--- config.mk ---
export PLATFORM = ihp-sg13g2
export DESIGN_NAME = mux_arbiter
export DESIGN_NICKNAME = d
export VERILOG_FILES = /design/src/rtl/mux_arb_pkg.sv /design/src/rtl/mux_arb_rr_pick.sv /design/src/rtl/mux_arbiter.sv
export SDC_FILE = /design/constraint.sdc
export NUM_CORES = 1
export LEC_CHECK = 0
export ABC_AREA = 1
export BUFFER_PORTS_ARGS = -buffer_cell sg13g2_buf_2
export CORE_MARGIN = 24
export CORE_UTILIZATION = 25
export CTS_CLUSTER_SIZE = 7
export DETAILED_ROUTE_END_ITERATION = 10
export PLACE_DENSITY = 0.42
export SYNTH_ARGS = -nofsm -noshare
export SYNTH_HDL_FRONTEND = slang
export SYNTH_SLANG_ARGS = --single-unit
export TNS_END_PERCENT = 50
--- constraint.sdc ---
create_clock -name clk -period 1.6 [get_ports clk]
set_input_delay 0.24 -clock clk [delete_from_list [all_inputs] [get_ports clk]]
set_output_delay 0.24 -clock clk [all_outputs]
set_load 0.01 [all_outputs]
--- src/rtl/mux_arb_pkg.sv ---
// rtl/mux_arb_pkg.sv - shared types and sizes for the 4:1 byte-mux arbiter
package mux_arb_pkg;

    localparam int N_REQ  = 4;
    localparam int SEL_W  = 2;
    localparam int CNT_W  = 16;
    localparam int BEAT_W = 4;

    typedef enum logic [0:0] {
        IDLE = 1'b0,
        BUSY = 1'b1
    } arb_state_e;

    function automatic logic [N_REQ-1:0] sel_onehot(input logic [SEL_W-1:0] idx);
        logic [N_REQ-1:0] oh;
        oh      = '0;
        oh[idx] = 1'b1;
        return oh;
    endfunction

endpackage

--- src/rtl/mux_arb_rr_pick.sv ---
// rtl/mux_arb_rr_pick.sv - combinational rotating-priority picker
// Searches last+1, last+2, ... last; the nearest requester after last wins.
module mux_arb_rr_pick
    import mux_arb_pkg::*;
(
    input  logic [N_REQ-1:0] req,
    input  logic [SEL_W-1:0] last,
    output logic             any,
    output logic [SEL_W-1:0] idx
);

    logic [SEL_W-1:0] cand;

    always_comb begin
        any  = |req;
        idx  = last;
        cand = '0;
        // Walk from farthest to nearest so the nearest match overwrites.
        for (int off = N_REQ; off >= 1; off--) begin
            cand = last + SEL_W'(off);
            if (req[cand]) begin
                idx = cand;
            end
        end
    end

endmodule

--- src/rtl/mux_arbiter.sv ---
// rtl/mux_arbiter.sv - round-robin arbiter/sequencer for the shared 4:1 byte mux
// Optional grant statistics are enabled with MUX_ARB_STATS_EN.
module mux_arbiter
    import mux_arb_pkg::*;
#(
    parameter int DATA_W    = 8,
    parameter int MAX_BURST = 4
) (
    input  logic                    clk,
    input  logic                    rst,
    input  logic [N_REQ-1:0]        req_valid,
    input  logic [N_REQ*DATA_W-1:0] req_data,
    output logic [N_REQ-1:0]        req_ready,
    output logic                    out_valid,
    output logic [DATA_W-1:0]       out_data,
    input  logic                    out_ready,
    output logic [SEL_W-1:0]        sel,
    output logic [N_REQ-1:0]        gnt
`ifdef MUX_ARB_STATS_EN
    ,
    output logic [N_REQ*CNT_W-1:0]  grant_cnt
`endif
);

    arb_state_e        state_q, state_d;
    logic [SEL_W-1:0]  sel_q, sel_d;
    logic [SEL_W-1:0]  last_q, last_d;
    logic [N_REQ-1:0]  gnt_q, gnt_d;
    logic [BEAT_W-1:0] beat_cnt_q, beat_cnt_d;
    logic              out_valid_q, out_valid_d;
    logic [DATA_W-1:0] out_data_q, out_data_d;

    logic              pick_any;
    logic [SEL_W-1:0]  pick_idx;
    logic              sel_valid;
    logic [DATA_W-1:0] sel_data;
    logic              stage_free;
    logic              beat;
    logic              burst_done;

    mux_arb_rr_pick u_pick (
        .req  (req_valid),
        .last (last_q),
        .any  (pick_any),
        .idx  (pick_idx)
    );

    assign sel_valid  = req_valid[sel_q];
    assign sel_data   = req_data[sel_q*DATA_W +: DATA_W];
    assign stage_free = !out_valid_q || out_ready;
    assign beat       = (state_q == BUSY) && sel_valid && stage_free;
    assign burst_done = (beat_cnt_q + 1'b1) == BEAT_W'(MAX_BURST);

    always_comb begin
        req_ready = '0;
        if (state_q == BUSY) begin
            req_ready[sel_q] = stage_free;
        end
    end

    always_comb begin
        state_d    = state_q;
        sel_d      = sel_q;
        last_d     = last_q;
        gnt_d      = gnt_q;
        beat_cnt_d = beat_cnt_q;
        case (state_q)
            IDLE: begin
                if (pick_any) begin
                    state_d    = BUSY;
                    sel_d      = pick_idx;
                    gnt_d      = sel_onehot(pick_idx);
                    beat_cnt_d = '0;
                end
            end
            BUSY: begin
                if (beat) begin
                    beat_cnt_d = beat_cnt_q + 1'b1;
                end
                // A stalled requester keeps its grant; only a full burst or a dropped valid releases.
                if ((beat && burst_done) || !sel_valid) begin
                    state_d = IDLE;
                    gnt_d   = '0;
                    last_d  = sel_q;
                end
            end
            default: begin
                state_d = IDLE;
            end
        endcase
    end

    always_comb begin
        out_valid_d = out_valid_q;
        out_data_d  = out_data_q;
        if (beat) begin
            out_valid_d = 1'b1;
            out_data_d  = sel_data;
        end else if (out_ready) begin
            out_valid_d = 1'b0;
        end
    end

    always_ff @(posedge clk) begin
        if (rst) begin
            state_q     <= IDLE;
            sel_q       <= '0;
            last_q      <= SEL_W'(N_REQ - 1);
            gnt_q       <= '0;
            beat_cnt_q  <= '0;
            out_valid_q <= 1'b0;
            out_data_q  <= '0;
        end else begin
            state_q     <= state_d;
            sel_q       <= sel_d;
            last_q      <= last_d;
            gnt_q       <= gnt_d;
            beat_cnt_q  <= beat_cnt_d;
            out_valid_q <= out_valid_d;
            out_data_q  <= out_data_d;
        end
    end

`ifdef MUX_ARB_STATS_EN
    logic [N_REQ*CNT_W-1:0] grant_cnt_q, grant_cnt_d;

    always_comb begin
        grant_cnt_d = grant_cnt_q;
        if (state_q == IDLE && pick_any) begin
            for (int i = 0; i < N_REQ; i++) begin
                if (pick_idx == SEL_W'(i) &&
                    grant_cnt_q[i*CNT_W +: CNT_W] != {CNT_W{1'b1}}) begin
                    grant_cnt_d[i*CNT_W +: CNT_W] = grant_cnt_q[i*CNT_W +: CNT_W] + 1'b1;
                end
            end
        end
    end

    always_ff @(posedge clk) begin
        if (rst) begin
            grant_cnt_q <= '0;
        end else begin
            grant_cnt_q <= grant_cnt_d;
        end
    end

    assign grant_cnt = grant_cnt_q;
`endif

    assign out_valid = out_valid_q;
    assign out_data  = out_data_q;
    assign sel       = sel_q;
    assign gnt       = gnt_q;

endmodule

Yosys cells after proc, flatten, opt, wreduce, memory -nomap -nowiden
Cells that the tools add are included.
- add/sub/neg operators: 4
- magnitude comparators: 7
- eq/ne operators: 4
- shifts and indexed selects: 1
- multiplexer cells: 27
- bitwise operators: 2
- reduce and logical (&&, ||, !) cells: 15
- operator list (operator ; number):
    variable part select 32 x 6 -> 8 bit ; 1
    two-way mux 4 bit ; 5
    one-hot mux 4 bit (2 select lines) ; 2
    < comparator 2 x 3 -> 1 bit, second input constant ; 5
    two-way mux 1 bit ; 10
    binary-select mux 1 bit (select 2 bit) ; 4
    AND reduction 2 bit ; 4
    two-way mux 2 bit ; 3
    logical AND 1 bit ; 5
    adder 2 bit, second input constant ; 2
    adder 4 x 1 -> 4 bit, second input constant ; 1
    bitwise AND 4 bit ; 1
    demux 1 bit (select 2 bit) ; 2
    == test 4 x 3 -> 1 bit, second input constant ; 1
    >= comparator 2 x 1 -> 1 bit, second input constant ; 2
    inequality test 2 x 1 -> 1 bit, second input constant ; 2
    OR reduction 4 bit ; 1
    adder 2 x 1 -> 2 bit, second input constant ; 1
    zero test 1 bit ; 2
    logical OR 1 bit ; 2
    inequality test 2 bit, second input constant ; 1
    one-hot mux 1 bit (2 select lines) ; 1
    nonzero test 2 bit ; 1
    NOT 1 bit ; 1
- flip-flop bits (word level): 22
- input bits: 39
- output and inout port bits: 19
- logic and storage cells: 67

Depth between registers and ports, before layout
Gate-level depths: netlist of the first run.
- depth after elaboration: 12
- mapped depth: 12
- depth with buffers taken out: 12

Modules after synthesis
From an unflattened synthesis of the first run, not the netlist that was laid out.
- cell total of the unflattened synthesis: 206
- area total of the unflattened synthesis: 2703.4 um^2
- by module, submodules not included (module ; instances ; cells each ; area each (um^2) ; sequential area each (um^2)):
    mux_arbiter ; 1 ; 169 ; 2342.3 ; 1077.8
    mux_arb_rr_pick ; 1 ; 37 ; 361.1 ; 0.0

Worst setup path after synthesis of the first run
No wires, ideal clock.
- kind: register to register
- start: register sel_q[1] (netlist: sel[1])
- end: register beat_cnt_q[3]
- setup time: 119 ps
- arrival time: 1041 ps
- required time: 1481 ps
- path slack: 440 ps
- cell stages (with the launch flop): 11
- path buffers: 0
- period minus slack after synthesis: 1160 ps
- cell sequence: dfrbpq_1 inv_4 nor2_2 nand2_2 nand2_1 nor2_2 nor2_2 nor2_2 nor3_2 xnor2_1 nor2_1
- cells in the longest elaborated chain, start to end: 6
- RTL lines (element ; line ; RTL):
    start: declaration ; mux_arbiter.sv:26 ; logic [SEL_W-1:0] sel_q, sel_d;
    start signal: assignment ; mux_arbiter.sv:115 ; sel_q <= sel_d;
    binary-select mux 1 bit (select 2 bit) ; mux_arbiter.sv:48 ; assign sel_valid = req_valid[sel_q];
    two-way mux 1 bit (implied by the code) ; mux_arbiter.sv:48 ;
    logical AND 1 bit (2 in a row) ; mux_arbiter.sv:51 ; assign beat = (state_q == BUSY) && sel_valid && stage_free;
    inequality test 2 x 1 -> 1 bit (no source line) ; - ;
    AND reduction 2 bit (no source line) ; - ;
    end signal: assignment ; mux_arbiter.sv:118 ; beat_cnt_q <= beat_cnt_d;
    end: declaration ; mux_arbiter.sv:29 ; logic [BEAT_W-1:0] beat_cnt_q, beat_cnt_d;
Every way passes these cells. The select of a mux whose other input is x is not followed.
A chain may end at the register's enable or synchronous reset.

Worst setup path in the final report of the first run
- start: register last_q[0]
- end: register gnt_q[3] (netlist: gnt[3])
- cells in the longest elaborated chain, start to end: 12
- elaborated cells on any way between the ends: 19
- classes of those cells: 3 x add/sub; 2 x order compare; 13 x mux; 1 x reduce/logical
- RTL lines (element ; line ; RTL):
    start: declaration ; mux_arbiter.sv:27 ; logic [SEL_W-1:0] last_q, last_d;
    start signal: assignment ; mux_arbiter.sv:108 ; last_q <= SEL_W'(N_REQ - 1);
    start signal: assignment ; mux_arbiter.sv:116 ; last_q <= last_d;
    adder 2 bit ; mux_arb_rr_pick.sv:20 ; cand = last + SEL_W'(off);
    binary-select mux 1 bit (select 2 bit) ; mux_arb_rr_pick.sv:21 ; if (req[cand]) begin
    two-way mux 1 bit (implied by the code) ; mux_arb_rr_pick.sv:21 ;
    two-way mux 2 bit (2 in a row) ; mux_arb_rr_pick.sv:21 ;
    two-way mux 2 bit * ; mux_arb_rr_pick.sv:21 ;
    < comparator 2 x 3 -> 1 bit (implied by the code) or >= comparator 2 x 1 -> 1 bit (tied branches) ; mux_arb_pkg.sv:17 ; oh[idx] = 1'b1;
    logical AND 1 bit (implied by the code) ; mux_arb_pkg.sv:17 ;
    two-way mux 1 bit (implied by the code) ; mux_arb_pkg.sv:17 ;
    demux 1 bit (select 2 bit) * ; mux_arb_pkg.sv:17 ;
    two-way mux 4 bit * ; mux_arbiter.sv:69 ; if (pick_any) begin
    one-hot mux 4 bit (2 select lines) * ; mux_arbiter.sv:67 ; case (state_q)
    end signal: assignment ; mux_arbiter.sv:117 ; gnt_q <= gnt_d;
    end: declaration ; mux_arbiter.sv:28 ; logic [N_REQ-1:0] gnt_q, gnt_d;
Mark *: on every way between the ends. The rest lies on a longest branch, timed or not. The select of a mux whose other input is x is not followed.

==> results of run 1 <==
-- layout by cell type (no fill, tap or decap) --
master,Yosys,layout
nand2_2,3,3
nand2b_1,2,2
inv_1,15,17
and2_1,2,2
inv_4,2,2
dfrbpq_1,22,22
o21ai_1,9,9
buf_4,1,5
buf_2,0,57
xnor2_1,2,2
inv_2,1,1
nor2b_1,16,16
a22oi_1,16,16
nor3_1,2,2
nor2_2,8,8
nand3_1,6,6
buf_1,2,7
nand2_1,36,36
nor3_2,1,1
nor2_1,21,21
xor2_1,1,1
a21oi_1,23,23
tiehi,1,22
nor2b_2,2,2
-- state kept, by name, summed over array words and instances (netlist names) --
name and cells:
beat_cnt_q 4, sel 2, out_valid 1, gnt 4
out_data 8, state_q 1, last_q 2
-- final timing paths --
check	startpoint	to	slack, ps	depth (start not counted)
max	last_q[0]$_SDFFE_PP1P_	gnt[3]$_SDFFE_PP0P_	270	13
min	rst	out_data[0]$_SDFFE_PP0P_	190	2
max reg2reg	last_q[0]$_SDFFE_PP1P_	gnt[3]$_SDFFE_PP0P_	270	13
min reg2reg	beat_cnt_q[1]$_SDFFE_PP0P_	beat_cnt_q[1]$_SDFFE_PP0P_	290	2
-- critical path: stages, from the launching register on --
cell and delay [ps]:
dfrbpq_1 250, buf_1 180, nand2_1 70, inv_1 40, nor2_1 50, nor2_1 110, nor2_1 50, nand2_1 60
nand2_1 70, nand2_1 50, nand3_1 100, nor2b_1 80, nor2b_1 50, nor2b_1 50
-- final cells by class --
type                            count  area, um^2  area share (%)
Timing Repair Buffer               64         568            17.0
Inverter                           18         111            3.32
Tie cell                           22         160            4.79
Multi-Input combinational cell    150        1340            40.1
Sequential cell                    22        1080            32.3
Clock inverter                      2        10.9           0.326
Clock buffer                        5        72.6            2.18
-- layer usage --
layer	global-route usage, %	share of wire [%]	up-vias
Metal1	-	-	817
Metal2	10.4	57	621
Metal5	0	0	-
Metal4	0	0.15	0
Metal3	6.61	43	6
-- cell families after synthesis --
family | count (synthesis) | share of synthesized area [%]
compound gates | 48 | 17.9
flops | 22 | 41.7
simple gates | 99 | 32.1
other cells | 1 | 0.281
xor+xnor | 3 | 1.68
buf+inv | 22 | 6.32
-- power breakdown --
group | internal, mW | switching [mW]
clock network | 0.119 | 0.131
registers | 0.840 | 0.0458
logic | 0.211 | 0.286
total | 1.17 | 0.463
==> flow_metrics.tcl, run 1 <==
set metrics [dict create \
    wl_metal4_um 10 \
    pin_count 58 \
    crit_path_end_kind "register" \
    relSlewSlack_pct 92.0 \
    fin_crit_sh_pct 83.2 \
    postCtsSetupBuffers 0 \
    antenna_found_initial 0 \
    routabilityCongestion 0.549 \
    dieArea_um2 22400 \
    grt_first_pass_wirelength_mm 9.99 \
    fin_cells 283 \
    startpoint_type "register" \
    dp.cells 276 \
    die_w_um 150 \
    syn_inst 195 \
    ys_ff_latch 22 \
    nWellTaps 0 \
    hold_violations 0 \
    holdBufCountCts 0 \
    cts_buffers 5 \
    preCtsSetupSlack_ps 275 \
    hp-class "input port to register" \
    cts.sinks 22 \
    leakagePower_nw 419 \
    status "complete, no violations" \
    arrival_ps 1400 \
    die_h_um 150 \
    cp_data_required_time_ps 1670 \
    grt_setup_unrepaired "no" \
    post_cts_resized 0 \
    via_count 1444 \
    synth_top_area_share_pct 41.7 \
    grt_max_degree 9 \
    timing.setup.tns_ps 0 \
    port_buffers 57 \
    clock_latency_ps 200 \
    ys_seq_area_share_pct 41.7 \
    antenna_cells 0 \
    drive_above_1_share_pct 27.9 \
    avgSynthCellArea_um2 13.3 \
    crit_type "register to register" \
    worst_pin_slew_ps 200 \
    wl_per_cell_um 23.6 \
    whs_ps 192 \
    cap_violations 0 \
    core_um2 9950 \
    fin_util_pct 33.5 \
    track_usage_pct 4.15 \
    synth_most_common_cell "nand2_1" \
    ys.flop_type "dfrbpq_1" \
    synth_warnings 1 \
    cts_tree "built" \
    slew_violations 0 \
    nets 322 \
    path_max_fanout 8 \
    cts_root_buffer "buf_4" \
    drt_first_pass_iters 4 \
    ant_nets 0 \
    fin_crit_ps 1330 \
    wirelength_mm 6.69 \
    fanout_violations 0 \
    hpwl_mm 5.68 \
    fin_area_um2 3340 \
    path_clk_slew_ps 50 \
    routed_via_density 5.10 \
    fin_ws_ps 269 \
    num_rows 26 \
    clock_path_buffers 2 \
    setup_viol 0 \
    grt_remaining_overflow 0 \
    ys_types 24 \
    wl_metal3_mm 2.88 \
    power.density_nw_per_um2 490 \
    dpl_cell_area_um2 3250 \
    wl_metal2_mm 3.80 \
    synth_common_cells "nand2_1, a21oi_1, dfrbpq_1" \
    drt_iter0_drc 28 \
    clock-skew-final_ps 10.3 \
    fmax_ghz 0.751 \
    yosys.area.top_type "dfrbpq_1" \
    p_total_mw 1.63 \
    synth.area.top_cells "dfrbpq_1, nand2_1, a21oi_1" \
    h-tree-depth 2 \
    layout-area-overhead-vs-synth_pct 29.1 \
    initial_utilization_pct 26.0 \
    grt_pass1_vias 1571 \
    drc 0 \
    peakVddDrop_mv 5.93 \
    nFillCells 706 \
    netlist_area_um2 2590 \
]
Note: power is estimated with default switching activity, not from simulation.
==> inputs of run 2 (changes only) <==
--- a/config.mk
+++ b/config.mk
@@ -5,13 +5,13 @@
 export SDC_FILE = /design/constraint.sdc
 export NUM_CORES = 1
 export LEC_CHECK = 0
-export ABC_AREA = 1
+export ABC_AREA = 0
 export BUFFER_PORTS_ARGS = -buffer_cell sg13g2_buf_2
 export CORE_MARGIN = 24
 export CORE_UTILIZATION = 25
 export CTS_CLUSTER_SIZE = 7
 export DETAILED_ROUTE_END_ITERATION = 10
-export PLACE_DENSITY = 0.42
+export PLACE_DENSITY = 0.44
 export SYNTH_ARGS = -nofsm -noshare
 export SYNTH_HDL_FRONTEND = slang
 export SYNTH_SLANG_ARGS = --single-unit
==> constraint.sdc (replaced) <==
create_clock -name clk -period 1.1 [get_ports clk]
set_input_delay 0.165 -clock clk [delete_from_list [all_inputs] [get_ports clk]]
set_output_delay 0.165 -clock clk [all_outputs]
set_load 0.01 [all_outputs]
==> run 2 against run 1 <==
Compared with the run above:
- fmax is 26% higher
- largest power group unchanged
- clock power up 51%
- highest routed layer is now Metal3
- global-route usage down 0.26 points
- via count is 14% lower
- critical path type unchanged
- total power rose by 22%
==> flow_metrics.tcl, run 2 <==
set metrics [dict create \
    status "complete, no violations" \
    cpMaxStageDelayCell "mux4_1" \
    path_cells "mux4_1, buf_2, nand4_1, o21ai_1, a21o_1" \
    leakagePower_nw 382 \
    r2r_start "sel[0]$_SDFFE_PP0P_" \
    hpwl_mm 5.07 \
    fin_crit_ps 1060 \
    grt_setup_unrepaired "yes" \
    worst_pin_slew_ps 240 \
    netlist_area_um2 2430 \
    cts_buffers 5 \
    wl_metal3_mm 3.38 \
    num_rows 25 \
    synth_common_cells "nand2_1, dfrbpq_1, a21oi_1" \
    critPathBufInv 1 \
    yosys.area.top_type "dfrbpq_1" \
    path_max_fanout 4 \
    holdBufCountCts 0 \
    ys_types 26 \
    port_buffers 57 \
    fin_cells 239 \
    wl_per_cell_um 25.9 \
    grt_remaining_overflow 0 \
    cp-startpoint "sel[0]$_SDFFE_PP0P_" \
    grt_first_pass_wirelength_mm 8.93 \
    avgSynthCellArea_um2 17.2 \
    combPwrFrac_pct 21.6 \
    relSlewSlack_pct 90.4 \
    synth_top_area_share_pct 44.4 \
    drt_iter0_drc 40 \
    fanout_violations 0 \
    cts_tree "built" \
    clock_latency_ps 200 \
    drt_first_pass_iters 3 \
    cap_violations 0 \
    dp.cells 228 \
    peakVddDrop_mv 6.14 \
    track_usage_pct 3.89 \
    synth_most_common_cell "nand2_1" \
    setup_viol 0 \
    p_sw_share_pct 21.2 \
    antenna_found_initial 0 \
    core_um2 9300 \
    wl_metal2_mm 2.81 \
    crit_type "register to register" \
    wirelength_mm 6.20 \
    cp_top_family "compound AO/OA/AOI/OAI gates" \
    startpoint_type "register" \
    die_w_um 147 \
    fin_ws_ps 40.2 \
    max_stage_delay_ps 230 \
    syn_inst 141 \
    h-tree-depth 2 \
    nWellTaps 0 \
    rr_worst_depth 5 \
    synth_warnings 1 \
    path_clk_slew_ps 50 \
    grt_pass1_vias 1290 \
    cp_data_required_time_ps 1170 \
    die_h_um 147 \
    cts_root_buffer "buf_4" \
    preCtsSetupSlack_ps 2.08 \
    ys_ff_latch 22 \
    layout-area-overhead-vs-synth_pct 37.4 \
    layout_common_cells "buf_2, nand2_1, tiehi" \
    hold_violations 0 \
    ant_nets 0 \
    hp-class "input port to register" \
    drive_above_1_share_pct 31.4 \
    clock-skew-final_ps 11.2 \
    clockPowerShare_pct 18.9 \
    ff2ff_setup_slack_ps 40 \
    pin_count 58 \
    reg2reg_to "gnt[2]$_SDFFE_PP0P_" \
    final_common_cell "buf_2" \
    fmax_ghz 0.944 \
    clock_path_buffers 2 \
    drc 0 \
    routabilityCongestion 0.600 \
    grt_max_degree 9 \
    via_count 1248 \
    fin_crit_sh_pct 96.3 \
    dieArea_um2 21500 \
    power.density_nw_per_um2 600 \
    cts.sinks 22 \
    p_int_mw 1.58 \
    hold_depth 3 \
    worstHoldEndpoint "gnt[2]$_SDFFE_PP0P_" \
    p_seq_share_pct 59.4 \
    ys.flop_type "dfrbpq_1" \
    initial_utilization_pct 26.1 \
    wl_metal4_um 0 \
    routed_via_density 5.22 \
    nets 277 \
    antenna_cells 0 \
    largest_reg_flops 8 \
    crit_path_end_kind "register" \
    arrival_ps 1130 \
    worstHoldStart "rst" \
    slew_violations 0 \
    p_switching_mw 0.423 \
    ys_seq_area_share_pct 44.4 \
    synth.area.top_cells "dfrbpq_1, mux4_1, nand2_1" \
]
run 2: cell count changes after synthesis, moves of 5 or more:
cell / before / now
a21o_1: 0 / 5
a21oi_1: 23 / 14
a22oi_1: 16 / 0
inv_1: 15 / 7
mux4_1: 0 / 9
nand2_1: 36 / 24
nor2_1: 21 / 9
nor2_2: 8 / 0
nor2b_1: 16 / 1
run 2: worst register-to-register path, delay by kind of cell, from the launching register on:
kind,cells,stage delay [ps]
buffers and inverters,1,90
flip-flops,1,210
AO/OA/AOI/OAI,2,290
multiplexers,1,230
AND/OR/NAND/NOR,1,110
run 2: worst max-delay path by stage:
| stage | end | slack, ps | cells past startpoint |
|---|---|---|---|
| final | gnt[2]$_SDFFE_PP0P_ | 40 | 5 |
| after global routing | gnt[2]$_SDFFE_PP0P_ | -40 | 5 |
| after floorplan | beat_cnt_q[2]$_SDFFE_PP0P_ | 8 | 7 |
| after CTS | req_ready[1] | 20 | 5 |
| after global placement | gnt[1]$_SDFFE_PP0P_ | 2 | 6 |
| after detailed placement | gnt[3]$_SDFFE_PP0P_ | 2 | 6 |
run 2: layer usage:
| layer | share of wire [%] | GRT usage [%] |
|---|---|---|
| Metal2 | 45 | 7.82 |
| Metal3 | 55 | 7.69 |
| Metal4 | 0 | 0 |
| Metal5 | 0 | 0 |
run 2: power groups by stage:
stage	Combinational [mW]	Clock [mW]	Sequential, mW
floorplan	0.251	0	1.20
global placement	0.410	0	1.20
detailed placement	0.408	0	1.20
CTS	0.416	0.395	1.19
global route	0.478	0.437	1.19
finish	0.433	0.378	1.19
run 2: kinds of logic (layout without fill, tap and decap cells):
family	after synthesis	after routing	synth area share (%)
flip-flops	22	22	44.4
AND/OR/NAND/NOR	64	64	22.7
XOR/XNOR	3	3	1.80
multiplexers	10	10	14.9
buffers and inverters	16	93	5.83
AO/OA/AOI/OAI	25	25	10.1
other	1	22	0.299
run 2: layout make-up:
type	instances	area, um^2
fill	633	5970
multi-input combinational	102	1220
sequential	22	1080
timing repair buffer	78	738
tie	22	160
clock buffer	6	79.8
inverter	7	38.1
clock inverter	2	10.9
run 2: metrics by stage:
stage	TNS [ps]	power, mW	instance area (um^2)	hold WS, ps	utilization, %
floorplan	0	1.45	2580	303	-
global placement	0	1.61	3150	293	33.8
detailed placement	0	1.61	3150	290	33.8
CTS	0	2.00	3250	210	35.0
global route	-180	2.11	3330	217	35.8
finish	0	2.00	3330	220	35.8
run 2: what timing repair did:
item | 4_1_cts | 5_1_grt
setup endpoints to repair | 4 | 15
pin swaps | 0 | 8
gates resized for setup | 3 | 8
setup buffers | 0 | 3
==> inputs of run 3 (changes only) <==
--- a/config.mk
+++ b/config.mk
@@ -7,11 +7,13 @@
 export LEC_CHECK = 0
 export ABC_AREA = 0
 export BUFFER_PORTS_ARGS = -buffer_cell sg13g2_buf_2
+export CELL_PAD_IN_SITES_DETAIL_PLACEMENT = 1
+export CELL_PAD_IN_SITES_GLOBAL_PLACEMENT = 2
 export CORE_MARGIN = 24
 export CORE_UTILIZATION = 25
 export CTS_CLUSTER_SIZE = 7
 export DETAILED_ROUTE_END_ITERATION = 10
-export PLACE_DENSITY = 0.44
+export PLACE_DENSITY = 0.66
 export SYNTH_ARGS = -nofsm -noshare
 export SYNTH_HDL_FRONTEND = slang
 export SYNTH_SLANG_ARGS = --single-unit
==> run 3 against run 2 <==
Compared with the run above:
- clock skew shrank 4.0 ps
- utilization shrank 0.57 points
- highest routed layer is now Metal4
- cell count decreased by 0.42%
- critical path type unchanged
- critical endpoint is now beat_cnt_q[3]$_SDFFE_PP0P_
- non-clock buffer count decreased by 1
==> flow_metrics.tcl, run 3 (same netlist as run 2, synthesis figures left out) <==
set metrics [dict create \
    leakagePower_nw 368 \
    holdBufCountCts 0 \
    h-tree-depth 2 \
    fin_util_pct 35.3 \
    pin_count 58 \
    fin_area_um2 3280 \
    nFillCells 697 \
    drt_first_pass_iters 4 \
    nets 276 \
    routabilityCongestion 0.596 \
    status "complete, no violations" \
    crit_type "register to register" \
    peakVddDrop_mv 2.83 \
    cts_tree "built" \
    critPathBufInv 0 \
    track_usage_pct 4.34 \
    wl_metal3_mm 3.29 \
    dieArea_um2 21500 \
    port_buffers 57 \
    largest_reg_flops 8 \
    final_common_cell "buf_2" \
    cts_root_buffer "buf_4" \
    routed_via_density 5.45 \
    core_um2 9300 \
    ant_nets 0 \
    relSlewSlack_pct 92.0 \
    wl_per_cell_um 28.6 \
    hp-class "input port to register" \
    cp-startpoint "sel[0]$_SDFFE_PP0P_" \
    drive_above_1_share_pct 30.7 \
    cap_violations 0 \
    drc 0 \
    dpl_cell_area_um2 3140 \
    setup_viol 0 \
    die_w_um 147 \
    r2r_start "sel[0]$_SDFFE_PP0P_" \
    arrival_ps 1140 \
    fanout_violations 0 \
    fin_crit_sh_pct 97.7 \
    path_clk_slew_ps 50 \
    hold_violations 0 \
    wl_metal4_um 23 \
    grt_setup_unrepaired "yes" \
    layout-area-overhead-vs-synth_pct 35.2 \
    nWellTaps 0 \
    antenna_found_initial 0 \
    grt_pass1_vias 1428 \
    ff2ff_setup_slack_ps 30 \
    wirelength_mm 6.81 \
    power.density_nw_per_um2 600 \
    grt_first_pass_wirelength_mm 10.2 \
    initial_utilization_pct 26.1 \
    fin_crit_ps 1070 \
    rr_worst_depth 5 \
    clock_path_buffers 2 \
    reg2reg_to "beat_cnt_q[3]$_SDFFE_PP0P_" \
    layout_common_cells "buf_2, nand2_1, tiehi" \
    path_cells "mux4_1, and3_2, nand4_1, xor2_1, nor2_1" \
    cts_buffers 5 \
    cp_top_family "simple AND/OR/NAND/NOR gates" \
    startpoint_type "register" \
    whs_ps 222 \
    clock-skew-final_ps 7.20 \
    cts.sinks 22 \
    path_max_fanout 5 \
    hpwl_mm 5.81 \
    grt_remaining_overflow 0 \
    drt_iter0_drc 49 \
    max_stage_delay_ps 230 \
    slew_violations 0 \
    num_rows 25 \
    grt_max_degree 9 \
    cp_num_cells 5 \
    crit_end "beat_cnt_q[3]$_SDFFE_PP0P_" \
    worst_pin_slew_ps 200 \
    cp_data_required_time_ps 1160 \
    antenna_cells 0 \
    die_h_um 147 \
    via_count 1297 \
    crit_path_end_kind "register" \
    clock_latency_ps 190 \
    fmax_ghz 0.931 \
    cpMaxStageDelayCell "mux4_1" \
    wl_metal2_mm 3.49 \
]
[run 3: changes by cell type in the layout (fill, tap and decap cells not counted), sizes merged]
cell / delta
buf: -1
[run 3: area by class of cell]
class / count / area, um^2 / share of cell area [%]
clock inverters: 2 / 10.9 / 0.332
multi-input cells: 102 / 1210 / 37.0
repair buffers: 77 / 697 / 21.2
flip-flops and latches: 22 / 1080 / 33.0
inverters: 7 / 38.1 / 1.16
clock buffers: 6 / 79.8 / 2.43
tie cells: 22 / 160 / 4.87
[run 3: through the flow]
stage | TNS (ps) | power, mW | cells | worst slack, ps
floorplan | 0 | 1.45 | 162 | 8.04
CTS | 0 | 1.99 | 236 | 7.88
detailed placement | -3.18 | 1.61 | 228 | -3.18
finish | 0 | 1.97 | 238 | 25.5
global placement | 0 | 1.60 | 228 | 25.1
global route | -127 | 2.07 | 238 | -46.5
[run 3: worst min path at each step]
stage	slack (ps)	from	depth (start not counted)	to
after floorplan	300	out_data[0]$_SDFFE_PP0P_	2	out_data[0]$_SDFFE_PP0P_
after global placement	290	out_data[4]$_SDFFE_PP0P_	2	out_data[4]$_SDFFE_PP0P_
after detailed placement	290	out_data[5]$_SDFFE_PP0P_	2	out_data[5]$_SDFFE_PP0P_
after CTS	210	rst	3	gnt[0]$_SDFFE_PP0P_
after global routing	220	rst	3	gnt[0]$_SDFFE_PP0P_
final	220	rst	3	gnt[0]$_SDFFE_PP0P_
[run 3: routing by layer]
layer | part of all wire (%) | track usage (%) | vias up
Metal5 | 0 | 0 | -
Metal2 | 51 | 10.2 | 604
Metal1 | - | - | 689
Metal4 | 0.34 | 0 | 0
Metal3 | 48 | 7.45 | 4
[run 3: worst reg2reg max path, stage by stage (launching register included)]
cell	delay (ps)
dfrbpq_2	200
mux4_1	230
and3_2	190
nand4_1	140
xor2_1	130
nor2_1	60
[run 3: where the power goes]
part	switching [mW]	internal, mW
Clock	0.179	0.183
Combinational	0.197	0.220
Sequential	0.0329	1.16
Total	0.409	1.56
[run 3: what timing repair did]
| action | in CTS | in global routing |
|---|---|---|
| setup buffers | 0 | 2 |
| pin swaps | 0 | 8 |
| setup endpoints to repair | 3 | 19 |
| resized for setup | 3 | 6 |
